**src/rtl/muldiv_seq.sv**
```systemverilog
// Iterative MIPS MULT/MULTU/DIV/DIVU sequencer owning HI/LO.
// One shared 32-bit add/subtract step per cycle, 32 iterations plus a sign fix-up cycle.
module muldiv_seq (
    input  logic        clk,
    input  logic        clrn,
    input  logic        start,
    input  logic [1:0]  op,
    input  logic [31:0] a,
    input  logic [31:0] b,
    input  logic        whi,
    input  logic        wlo,
    input  logic [31:0] wdata,
    input  logic        flush,
    output logic [31:0] hi,
    output logic [31:0] lo,
    output logic        busy,
    output logic        done
);

    typedef enum logic [1:0] {S_IDLE, S_CALC, S_FIX} state_t;

    function automatic logic [31:0] neg32(input logic signed [31:0] x);
        return 32'(-x);
    endfunction

    function automatic logic [63:0] neg64(input logic signed [63:0] x);
        return 64'(-x);
    endfunction

    function automatic logic [31:0] mag32(input logic [31:0] x, input logic sgn);
        return (sgn && x[31]) ? neg32(x) : x;
    endfunction

    state_t      state_q, state_d;
    logic [4:0]  cnt_q, cnt_d;
    logic [31:0] hi_q, hi_d, lo_q, lo_d;
    logic        busy_q, busy_d, done_q, done_d;

    // acc_q doubles as the remainder and mplr_q as the quotient when dividing
    logic [31:0] acc_q, acc_d, mplr_q, mplr_d, opnd_q, opnd_d, araw_q, araw_d;
    logic        is_div_q, is_div_d, neg_res_q, neg_res_d, neg_rem_q, neg_rem_d;
    logic        dz_q, dz_d;

    logic [32:0] mul_sum;
    logic [32:0] div_shift, div_trial;
    logic        div_neg;
    logic [63:0] prod, prod_fix;

    always_comb begin
        mul_sum   = {1'b0, acc_q} + (mplr_q[0] ? {1'b0, opnd_q} : 33'd0);
        div_shift = {acc_q, mplr_q[31]};
        div_trial = div_shift - {1'b0, opnd_q};
        // a shifted remainder at or above 2^32 always exceeds any 32-bit divisor
        div_neg   = ~div_shift[32] & div_trial[32];
        prod      = {acc_q, mplr_q};
        prod_fix  = neg_res_q ? neg64(prod) : prod;
    end

    always_comb begin
        state_d   = state_q;
        cnt_d     = cnt_q;
        hi_d      = hi_q;
        lo_d      = lo_q;
        busy_d    = busy_q;
        done_d    = 1'b0;
        acc_d     = acc_q;
        mplr_d    = mplr_q;
        opnd_d    = opnd_q;
        araw_d    = araw_q;
        is_div_d  = is_div_q;
        neg_res_d = neg_res_q;
        neg_rem_d = neg_rem_q;
        dz_d      = dz_q;
        case (state_q)
            S_IDLE: begin
                if (whi) hi_d = wdata;
                if (wlo) lo_d = wdata;
                if (start && !flush) begin
                    state_d   = S_CALC;
                    busy_d    = 1'b1;
                    cnt_d     = 5'd0;
                    is_div_d  = op[1];
                    neg_res_d = op[0] & (a[31] ^ b[31]);
                    neg_rem_d = op[0] & a[31];
                    dz_d      = (b == 32'd0);
                    araw_d    = a;
                    acc_d     = 32'd0;
                    if (op[1]) begin
                        mplr_d = mag32(a, op[0]);
                        opnd_d = mag32(b, op[0]);
                    end else begin
                        mplr_d = mag32(b, op[0]);
                        opnd_d = mag32(a, op[0]);
                    end
                end
            end
            S_CALC: begin
                if (flush) begin
                    state_d = S_IDLE;
                    busy_d  = 1'b0;
                end else begin
                    if (is_div_q) begin
                        acc_d  = div_neg ? div_shift[31:0] : div_trial[31:0];
                        mplr_d = {mplr_q[30:0], ~div_neg};
                    end else begin
                        acc_d  = mul_sum[32:1];
                        mplr_d = {mul_sum[0], mplr_q[31:1]};
                    end
                    cnt_d = cnt_q + 5'd1;
                    if (cnt_q == 5'd31) state_d = S_FIX;
                end
            end
            S_FIX: begin
                state_d = S_IDLE;
                busy_d  = 1'b0;
                if (!flush) begin
                    done_d = 1'b1;
                    if (!is_div_q) begin
                        hi_d = prod_fix[63:32];
                        lo_d = prod_fix[31:0];
                    end else if (dz_q) begin
                        hi_d = araw_q;
                        lo_d = 32'hFFFF_FFFF;
                    end else begin
                        hi_d = neg_rem_q ? neg32(acc_q) : acc_q;
                        lo_d = neg_res_q ? neg32(mplr_q) : mplr_q;
                    end
                end
            end
            default: begin
                state_d = S_IDLE;
                busy_d  = 1'b0;
            end
        endcase
    end

    always_ff @(posedge clk) begin
        if (!clrn) begin
            state_q <= S_IDLE;
            cnt_q   <= 5'd0;
            hi_q    <= 32'd0;
            lo_q    <= 32'd0;
            busy_q  <= 1'b0;
            done_q  <= 1'b0;
        end else begin
            state_q <= state_d;
            cnt_q   <= cnt_d;
            hi_q    <= hi_d;
            lo_q    <= lo_d;
            busy_q  <= busy_d;
            done_q  <= done_d;
        end
    end

    // datapath registers are always loaded at start before they are used
    always_ff @(posedge clk) begin
        acc_q     <= acc_d;
        mplr_q    <= mplr_d;
        opnd_q    <= opnd_d;
        araw_q    <= araw_d;
        is_div_q  <= is_div_d;
        neg_res_q <= neg_res_d;
        neg_rem_q <= neg_rem_d;
        dz_q      <= dz_d;
    end

    assign hi   = hi_q;
    assign lo   = lo_q;
    assign busy = busy_q;
    assign done = done_q;

endmodule

```
**config.mk**
```make
export PLATFORM = asap7
export DESIGN_NAME = muldiv_seq
export DESIGN_NICKNAME = d
export VERILOG_FILES = /design/src/rtl/muldiv_seq.sv
export SDC_FILE = /design/constraint.sdc
export NUM_CORES = 1
export LEC_CHECK = 0
export BUFFER_PORTS_ARGS = -buffer_cell BUFx4_ASAP7_75t_R
export CORE_MARGIN = 1
export CORE_UTILIZATION = 45
export CORNER = BC
export DETAILED_ROUTE_END_ITERATION = 12
export SLEW_MARGIN = 30
export SYNTH_ARGS = -nofsm -noshare
export SYNTH_HDL_FRONTEND = slang
export SYNTH_SLANG_ARGS = --single-unit
export TNS_END_PERCENT = 1
```
**constraint.sdc**
```tcl
# times in ps, capacitances in fF
create_clock -name clk -period 591 [get_ports clk]
set_clock_uncertainty 20 [all_clocks]
set_input_delay 88.65 -clock clk [delete_from_list [all_inputs] [get_ports clk]]
set_output_delay 88.65 -clock clk [all_outputs]
set_load 0.5 [all_outputs]
```
==> results of run 1 <==
==> power by group <==
part           internal [µW]  switching (µW)
combinational            732             641
sequential               633             185
clock                    265             210
total                   1630            1040
==> metal layers <==
metal / share of wire, % / track usage, % / vias up
M7: 0.11 / 0.143 / -
M2: 39 / 35.6 / 15200
M1: - / - / 9711
M4: 13 / 4.90 / 210
M6: 0.27 / 0.361 / 4
M3: 45 / 27.3 / 2116
M5: 2.5 / 2.25 / 10
==> per-stage QoR <==
step                      std cells  worst slack, ps  utilization, %  hold slack (ps)  area (µm²)
final                          2958              118            47.7             18.8         331
after global routing           2958              116            47.7             20.3         331
after CTS                      2958              135            47.7             18.3         331
after detailed placement       2935              131            46.9             18.0         325
after global placement         2935              141            46.9             17.5         325
after floorplan                2741              162               -             16.3         316
==> final cells by class <==
cell class,count,share of cell area (%)
flip-flops and latches,205,18.1
multi-input cells,2103,69.6
clock buffers,23,1.72
well taps,243,2.14
repair buffers,191,5.88
inverters,193,2.56
==> state kept, by name, summed over array words and instances, names as in the netlist, 2 cells and up <==
register  count
acc_q        32
araw_q       32
hi           32
lo           32
mplr_q       32
opnd_q       32
cnt_q         5
state_q       2
==> worst register-to-register path, stage by stage, from the launching register on <==
cell	delay, ps
DFFHQNx1	79
INVx1	50
OA211x2	33
AO32x1	20
OA22x2	24
AO21x1	26
AOI221x1	84
BUFx3	60
AND2x2	31
OR3x1	20
AO32x1	22
==> cell usage after synthesis (116+ instances only) <==
cell type	count
OA211x2	135
OR3x1	122
OA21x2	175
NAND2x1	130
INVx1	192
AND3x1	137
DFFHQNx1	205
AND2x2	160
AO21x1	318
BUFx2	230
XNOR2x2	231
NOR2x1	116
==> cell families (layout without fill, tap and decap cells) <==
kind of cell	Yosys count	after routing	synth area share, %
XOR/XNOR	265	265	13.4
AND/OR/NAND/NOR	897	897	26.1
buffers and inverters	433	407	8.25
flip-flops	205	205	18.9
adder cells (fa/ha/maj)	24	24	1.04
AO/OA/AOI/OAI	917	917	32.3
==> worst paths after layout <==
| check | startpoint | to | cells past startpoint |
|---|---|---|---|
| worst max-delay path | acc_q[16] | acc_q[5] | 10 |
| worst min-delay path | mplr_q[4] | mplr_q[4] | 1 |
| worst max register to register | acc_q[16] | acc_q[5] | 10 |
| worst min register to register | mplr_q[4] | mplr_q[4] | 1 |
==> results.cfg, run 1 <==
[job]
cap_violations = 0

[cells_and_area]
multiInputGateArea_um2 = 230
n_antenna_cell = 0
seq_area_um2 = 59.8
layout_commonest_cell = AO21x1
area_growth_pct = 4.63
layout_common_cells = 318 x AO21x1, 231 x XNOR2x2, 203 x DFFHQNx1
final_nets = 2814
nFillCells = 3624
drive_gt1_share_pct = 40.8

[clock_tree]
cts_made_buffers = 14
clockRootBuffer = BUFx8
clk_pin_slew_ps = 15
cts_tree = built
cts_hold_buffers = 0
clk_latency_ps = 67
clock-sinks = 205
ctsResizeCount = 0
cts_buffer_depth = 3
cts.htree.levels = 1
cts_setup_buffers = 0

[die]
num_io_pins = 170
die_width_um = 28.5
fp.dieH_um = 28.5
row_count = 97
coreArea_um2 = 693
die_area_um2 = 813
start_util_pct = 45.6

[pwr]
ir_drop_mv = 3.41
p_total_uw = 2670
p_per_area_nw_per_um2 = 8060
leakage_uw = 0.231

[sta]
slew_viol_final = 0
rsz0062_at_grt = no
fmax_mhz = 2120
period_minus_slack_ps = 473
relSlewSlack_pct = 31.2
setup_viol = 0
tightestPinTransition_ps = 220
fin_setup_tns_ps = 0
fin_crit_sh_pct = 80.0
hold_viol_final = 0

[detailed_routing]
final_antenna_net_count = 0
avgViaCountPerCell = 9.20
wl_um = 10300
drc_errors = 0
wl_m3_um = 4690
route.m4.wl_um = 1320
vias = 27200
post_drt_wl_per_cell_um = 3.50
first_pass_iters = 4
wl_m2_um = 4040
first_iter_violations = 906

[global_routing]
grt_max_degree = 87
grt_pass1_wl_um = 14500
track_usage_pct = 14.4
grt_pass1_vias = 22600
grt.overflow.total = 0

[synth]
yosys_warnings = 1
synth_largest_area_cell = DFFHQNx1
ys.flop_type = DFFHQNx1
ys_types = 47
synth-seq-cells = 205
seq_area_frac_synth_pct = 18.9
synthTopCellsByArea = DFFHQNx1 19%, XNOR2x2 12%, AO21x1 8.8%, OA21x2 5.6%, BUFx2 5.3%
synthArstFlopShare_pct = 0
netlist.area_leader.share_pct = 18.9
synth_nets = 2847
synth_cells = 2741
synth_area_um2 = 316
synth_area_per_cell_um2 = 0.115

[critical_path]
start_kind = register
reg2reg_slack_ps = 118
end_kind = register
critical-path-top-delay-family = compound AO/OA/AOI/OAI gates
cp_slowest_cell = AOI221x1
worstPathRequired_ps = 632
crit_top_cell = AO32x1
cp.arrival_ps = 514
crit_chain = INVx1, OA211x2, AO32x1, OA22x2, AO21x1, AOI221x1, BUFx3, AND2x2, OR3x1, AO32x1
path_buf_inv = 2
cpPeakStageDelay_ps = 84
worstPathMaxFanout = 19
worstSetupPathType = register to register

[run_status]
status = completed

[placement]
routabilityCongestion = 0.639
hpwl_um = 8020
io_buffers = 169

[hold_path]
min_path_type = register to register
Power figures use the tool's default switching activity.
==> run 2: changes to the inputs <==
==> constraint.sdc (replaced) <==
# times in ps, capacitances in fF
create_clock -name clk -period 470 [get_ports clk]
set_clock_uncertainty 20 [all_clocks]
set_input_delay 70.5 -clock clk [delete_from_list [all_inputs] [get_ports clk]]
set_output_delay 70.5 -clock clk [all_outputs]
set_load 0.5 [all_outputs]
==> run 2 against run 1 <==
Net effect:
- die area unchanged
- core utilization rose by 0.70 points
- sequential cell count is the same
- final cell count up 2.0%
- critical path type unchanged
==> results.cfg, run 2 (same netlist as run 1, synthesis figures left out) <==
[sta]
slew_viol_final = 0
period_minus_slack_ps = 411
fin_setup_tns_ps = 0
tightestPinTransition_ps = 213
fmax_mhz = 2430
hold_viol_final = 0
whs_ps = 4.81
setup_ws_ps = 59.2
relSlewSlack_pct = 33.3
rsz0062_at_grt = no
fin_crit_sh_pct = 87.4
setup_viol = 0

[placement]
io_buffers = 169
hpwl_um = 8260
place_ws_ps = 66.2
routabilityCongestion = 0.647
placed_area_um2 = 331

[global_routing]
grt_pass1_wl_um = 14900
grt_pass1_vias = 23100
grt.overflow.total = 0
track_usage_pct = 14.8
grt_max_degree = 106

[hold_path]
min_path_type = input pin to register

[detailed_routing]
first_iter_violations = 880
first_pass_iters = 4
wl_um = 10500
avgViaCountPerCell = 9.15
vias = 27600
drc_errors = 0
final_antenna_net_count = 0
post_drt_wl_per_cell_um = 3.49

[die]
die_area_um2 = 813
row_count = 97
start_util_pct = 45.6
die_width_um = 28.5
num_io_pins = 170
coreArea_um2 = 693
fp.dieH_um = 28.5

[pwr]
leakage_uw = 0.237
p_total_uw = 3340
p_per_area_nw_per_um2 = 9950
ir_drop_mv = 4.44

[job]
cap_violations = 0

[clock_tree]
ctsResizeCount = 0
clockRootBuffer = BUFx8
cts_setup_buffers = 0
cts_hold_buffers = 0
clk_pin_slew_ps = 13
cts_buffer_depth = 3
cts.htree.levels = 1
cts_tree = built
clock-sinks = 205
clk_latency_ps = 67
cts_made_buffers = 14

[critical_path]
worstPathRequired_ps = 513
worstPathMaxFanout = 14
start_kind = register
cp.arrival_ps = 454
end_kind = register
worstSetupPathType = register to register

[cells_and_area]
final_nets = 2874
stdcell_area_um2 = 336
n_antenna_cell = 0
drive_gt1_share_pct = 42.1
layout_common_cells = 318 x AO21x1, 231 x XNOR2x2, 203 x DFFHQNx1
area_growth_pct = 6.17
layout_commonest_cell = AO21x1

[run_status]
status = completed
[run 2: per-stage QoR]
stage,cells,util (%)
after floorplan,2741,-
final,3018,48.5
after detailed placement,2995,47.7
after CTS,3018,48.5
after global placement,2995,47.7
after global routing,3018,48.5
[run 2: final timing paths]
kind                endpoint  slack, ps  cells after the start      start
hold reg to reg    mplr_q[4]         20                      1  mplr_q[4]
setup / recovery    acc_q[1]         59                     12  opnd_q[0]
setup reg to reg    acc_q[1]         59                     12  opnd_q[0]
hold / removal    araw_q[29]          5                      2      a[29]
[run 2: routing by layer]
layer | GRT usage [%] | wire length (µm) | part of all wire [%] | vias to the layer above
M3 | 28.4 | 4870 | 46 | 2250
M2 | 35.9 | 3970 | 38 | 15400
M5 | 2.10 | 230 | 2.2 | 2
M4 | 5.56 | 1460 | 14 | 154
M6 | 0 | 6 | 0.057 | 0
M7 | 0 | 0 | 0 | -
M1 | - | - | - | 9832
[run 2: worst max-delay path: stages, from the launching register on]
cell,delay (ps)
DFFHQNx1,53
INVx1,17
AND2x2,20
FAx1,23
MAJx2,26
OA211x2,21
OA21x2,19
OR3x2,21
AOI221x1,76
BUFx3,44
AND2x2,19
OR3x1,20
AO32x1,24
[run 2: power by group]
group	switching, µW	total (µW)	leakage [µW]	internal (µW)
combinational	888	1830	0.200	937
clock	262	557	0.00506	295
sequential	164	960	0.0324	796
[run 2: layout make-up]
| class | instances | area (µm²) |
|---|---|---|
| Clock inverter | 4 | 0.292 |
| Sequential cell | 205 | 59.8 |
| Multi-Input combinational cell | 2103 | 230 |
| Tap cell | 243 | 7.09 |
| Timing Repair Buffer | 251 | 24.8 |
| Fill cell | 3735 | 357 |
| Clock buffer | 19 | 4.96 |
| Inverter | 193 | 8.47 |
==> run 3: changes to the inputs <==
==> constraint.sdc (replaced) <==
# times in ps, capacitances in fF
create_clock -name clk -period 423 [get_ports clk]
set_clock_uncertainty 20 [all_clocks]
set_input_delay 63.45 -clock clk [delete_from_list [all_inputs] [get_ports clk]]
set_output_delay 63.45 -clock clk [all_outputs]
set_load 0.5 [all_outputs]
==> run 3 against run 2 <==
Net effect:
- hold slack better by 0.61 ps
- critical path depth unchanged
- power up 12%
- first-iteration DRC count is 4.1% lower
- count of clock-buffer cells in the layout is the same
- sequential share of layout area fell by 0.26 points
- clock power grew 13%
- final cell count grew 1.8%
- critical path type unchanged
==> results.cfg, run 3 (same netlist as run 1, synthesis figures left out) <==
[run_status]
status = completed

[clock_tree]
clk_pin_slew_ps = 15
cts.htree.levels = 1
cts_tree = built
clock-sinks = 205
cts_made_buffers = 14
cts_setup_buffers = 0
cts_buffer_depth = 3
ctsResizeCount = 0
cts_hold_buffers = 27
clockRootBuffer = BUFx8
clk_latency_ps = 67

[critical_path]
worstSetupPathType = register to register
cp-startpoint = opnd_q[0]
worstPathRequired_ps = 464
end_kind = register
crit_chain = INVx1, AND2x2, FAx1, MAJx2, OA211x2, OA21x2, OR3x2, AO221x1, BUFx6f, OA211x2, OA21x2, OR2x2
cp.arrival_ps = 426
worstPathMaxFanout = 12
r2r_start = opnd_q[0]
path_buf_inv = 2
cp_slowest_cell = AO221x1
cpPeakStageDelay_ps = 51
start_kind = register
critical-path-top-delay-family = compound AO/OA/AOI/OAI gates

[placement]
io_buffers = 169
place_inst = 3023
hpwl_um = 8250
routabilityCongestion = 0.639

[sta]
slew_viol_final = 0
relSlewSlack_pct = 27.6
hold_viol_final = 0
fmax_mhz = 2600
fin_crit_sh_pct = 90.8
tightestPinTransition_ps = 232
setup_viol = 0
fin_setup_tns_ps = 0
period_minus_slack_ps = 384
rsz0062_at_grt = no

[global_routing]
grt_max_degree = 78
track_usage_pct = 14.6
grt_pass1_vias = 23100
grt_pass1_wl_um = 14700
grt.overflow.total = 0

[detailed_routing]
drc_errors = 0
first_pass_iters = 7
wl_um = 10400
final_antenna_net_count = 0
vias = 27600
post_drt_wl_per_cell_um = 3.39
first_iter_violations = 844
avgViaCountPerCell = 8.98

[cells_and_area]
layout.cells.non_filler = 3073
drive_gt1_share_pct = 43.3
n_antenna_cell = 0
post-route-util_pct = 49.2
layout_commonest_cell = AO21x1
nFillCells = 3777
area_growth_pct = 7.75
final_nets = 2929
layout_common_cells = 318 x AO21x1, 231 x XNOR2x2, 203 x DFFHQNx1

[die]
fp.dieH_um = 28.5
coreArea_um2 = 693
row_count = 97
num_io_pins = 170
die_area_um2 = 813
die_width_um = 28.5
start_util_pct = 45.6

[pwr]
ir_drop_mv = 4.99
leakage_uw = 0.241
p_per_area_nw_per_um2 = 11000
p_total_uw = 3740

[job]
cap_violations = 0

[hold_path]
min_from = b[31]
min_path_type = input pin to register
-- run 3: cell type report --
| cell class | instances | area (µm²) | area share (%) |
|---|---|---|---|
| inverter | 193 | 8.47 | 2.49 |
| multi-input combinational | 2103 | 230 | 67.6 |
| tap | 243 | 7.09 | 2.08 |
| clock buffer | 19 | 4.87 | 1.43 |
| clock inverter | 4 | 0.671 | 0.197 |
| sequential | 205 | 59.8 | 17.6 |
| timing repair buffer | 306 | 29.5 | 8.65 |
-- run 3: metrics by stage --
step                      worst slack [ps]  hold WS, ps  area (µm²)
after floorplan                       6.94         16.3         316
after global placement                36.2         17.8         333
after detailed placement              36.1         18.4         333
after CTS                             40.3       0.0720         341
after global routing                  33.5         1.24         341
final                                 38.9         5.43         341
-- run 3: layer usage --
metal  global-route usage, %  up-vias  wire length [µm]
M3                      28.2     2049              4840
M5                      1.89        0               215
M7                         0        -                 0
M6                         0        0                 0
M4                      5.40      192              1420
M1                         -     9941                 -
M2                      35.5    15400              3960
-- run 3: worst min-delay path: stages --
cell and delay, ps:
BUFx4 17, OR3x4 15, OAI21x1 5
-- run 3: final timing paths --
kind	end	slack (ps)	depth (start not counted)
min reg2reg	mplr_q[4]	19	1
max reg2reg	acc_q[18]	39	12
min	dz_q	5	3
max	acc_q[18]	39	12
-- run 3: power breakdown --
part | switching [µW] | total [µW] | internal (µW)
combinational | 1010 | 2070 | 1060
sequential | 159 | 1040 | 883
clock | 302 | 629 | 327
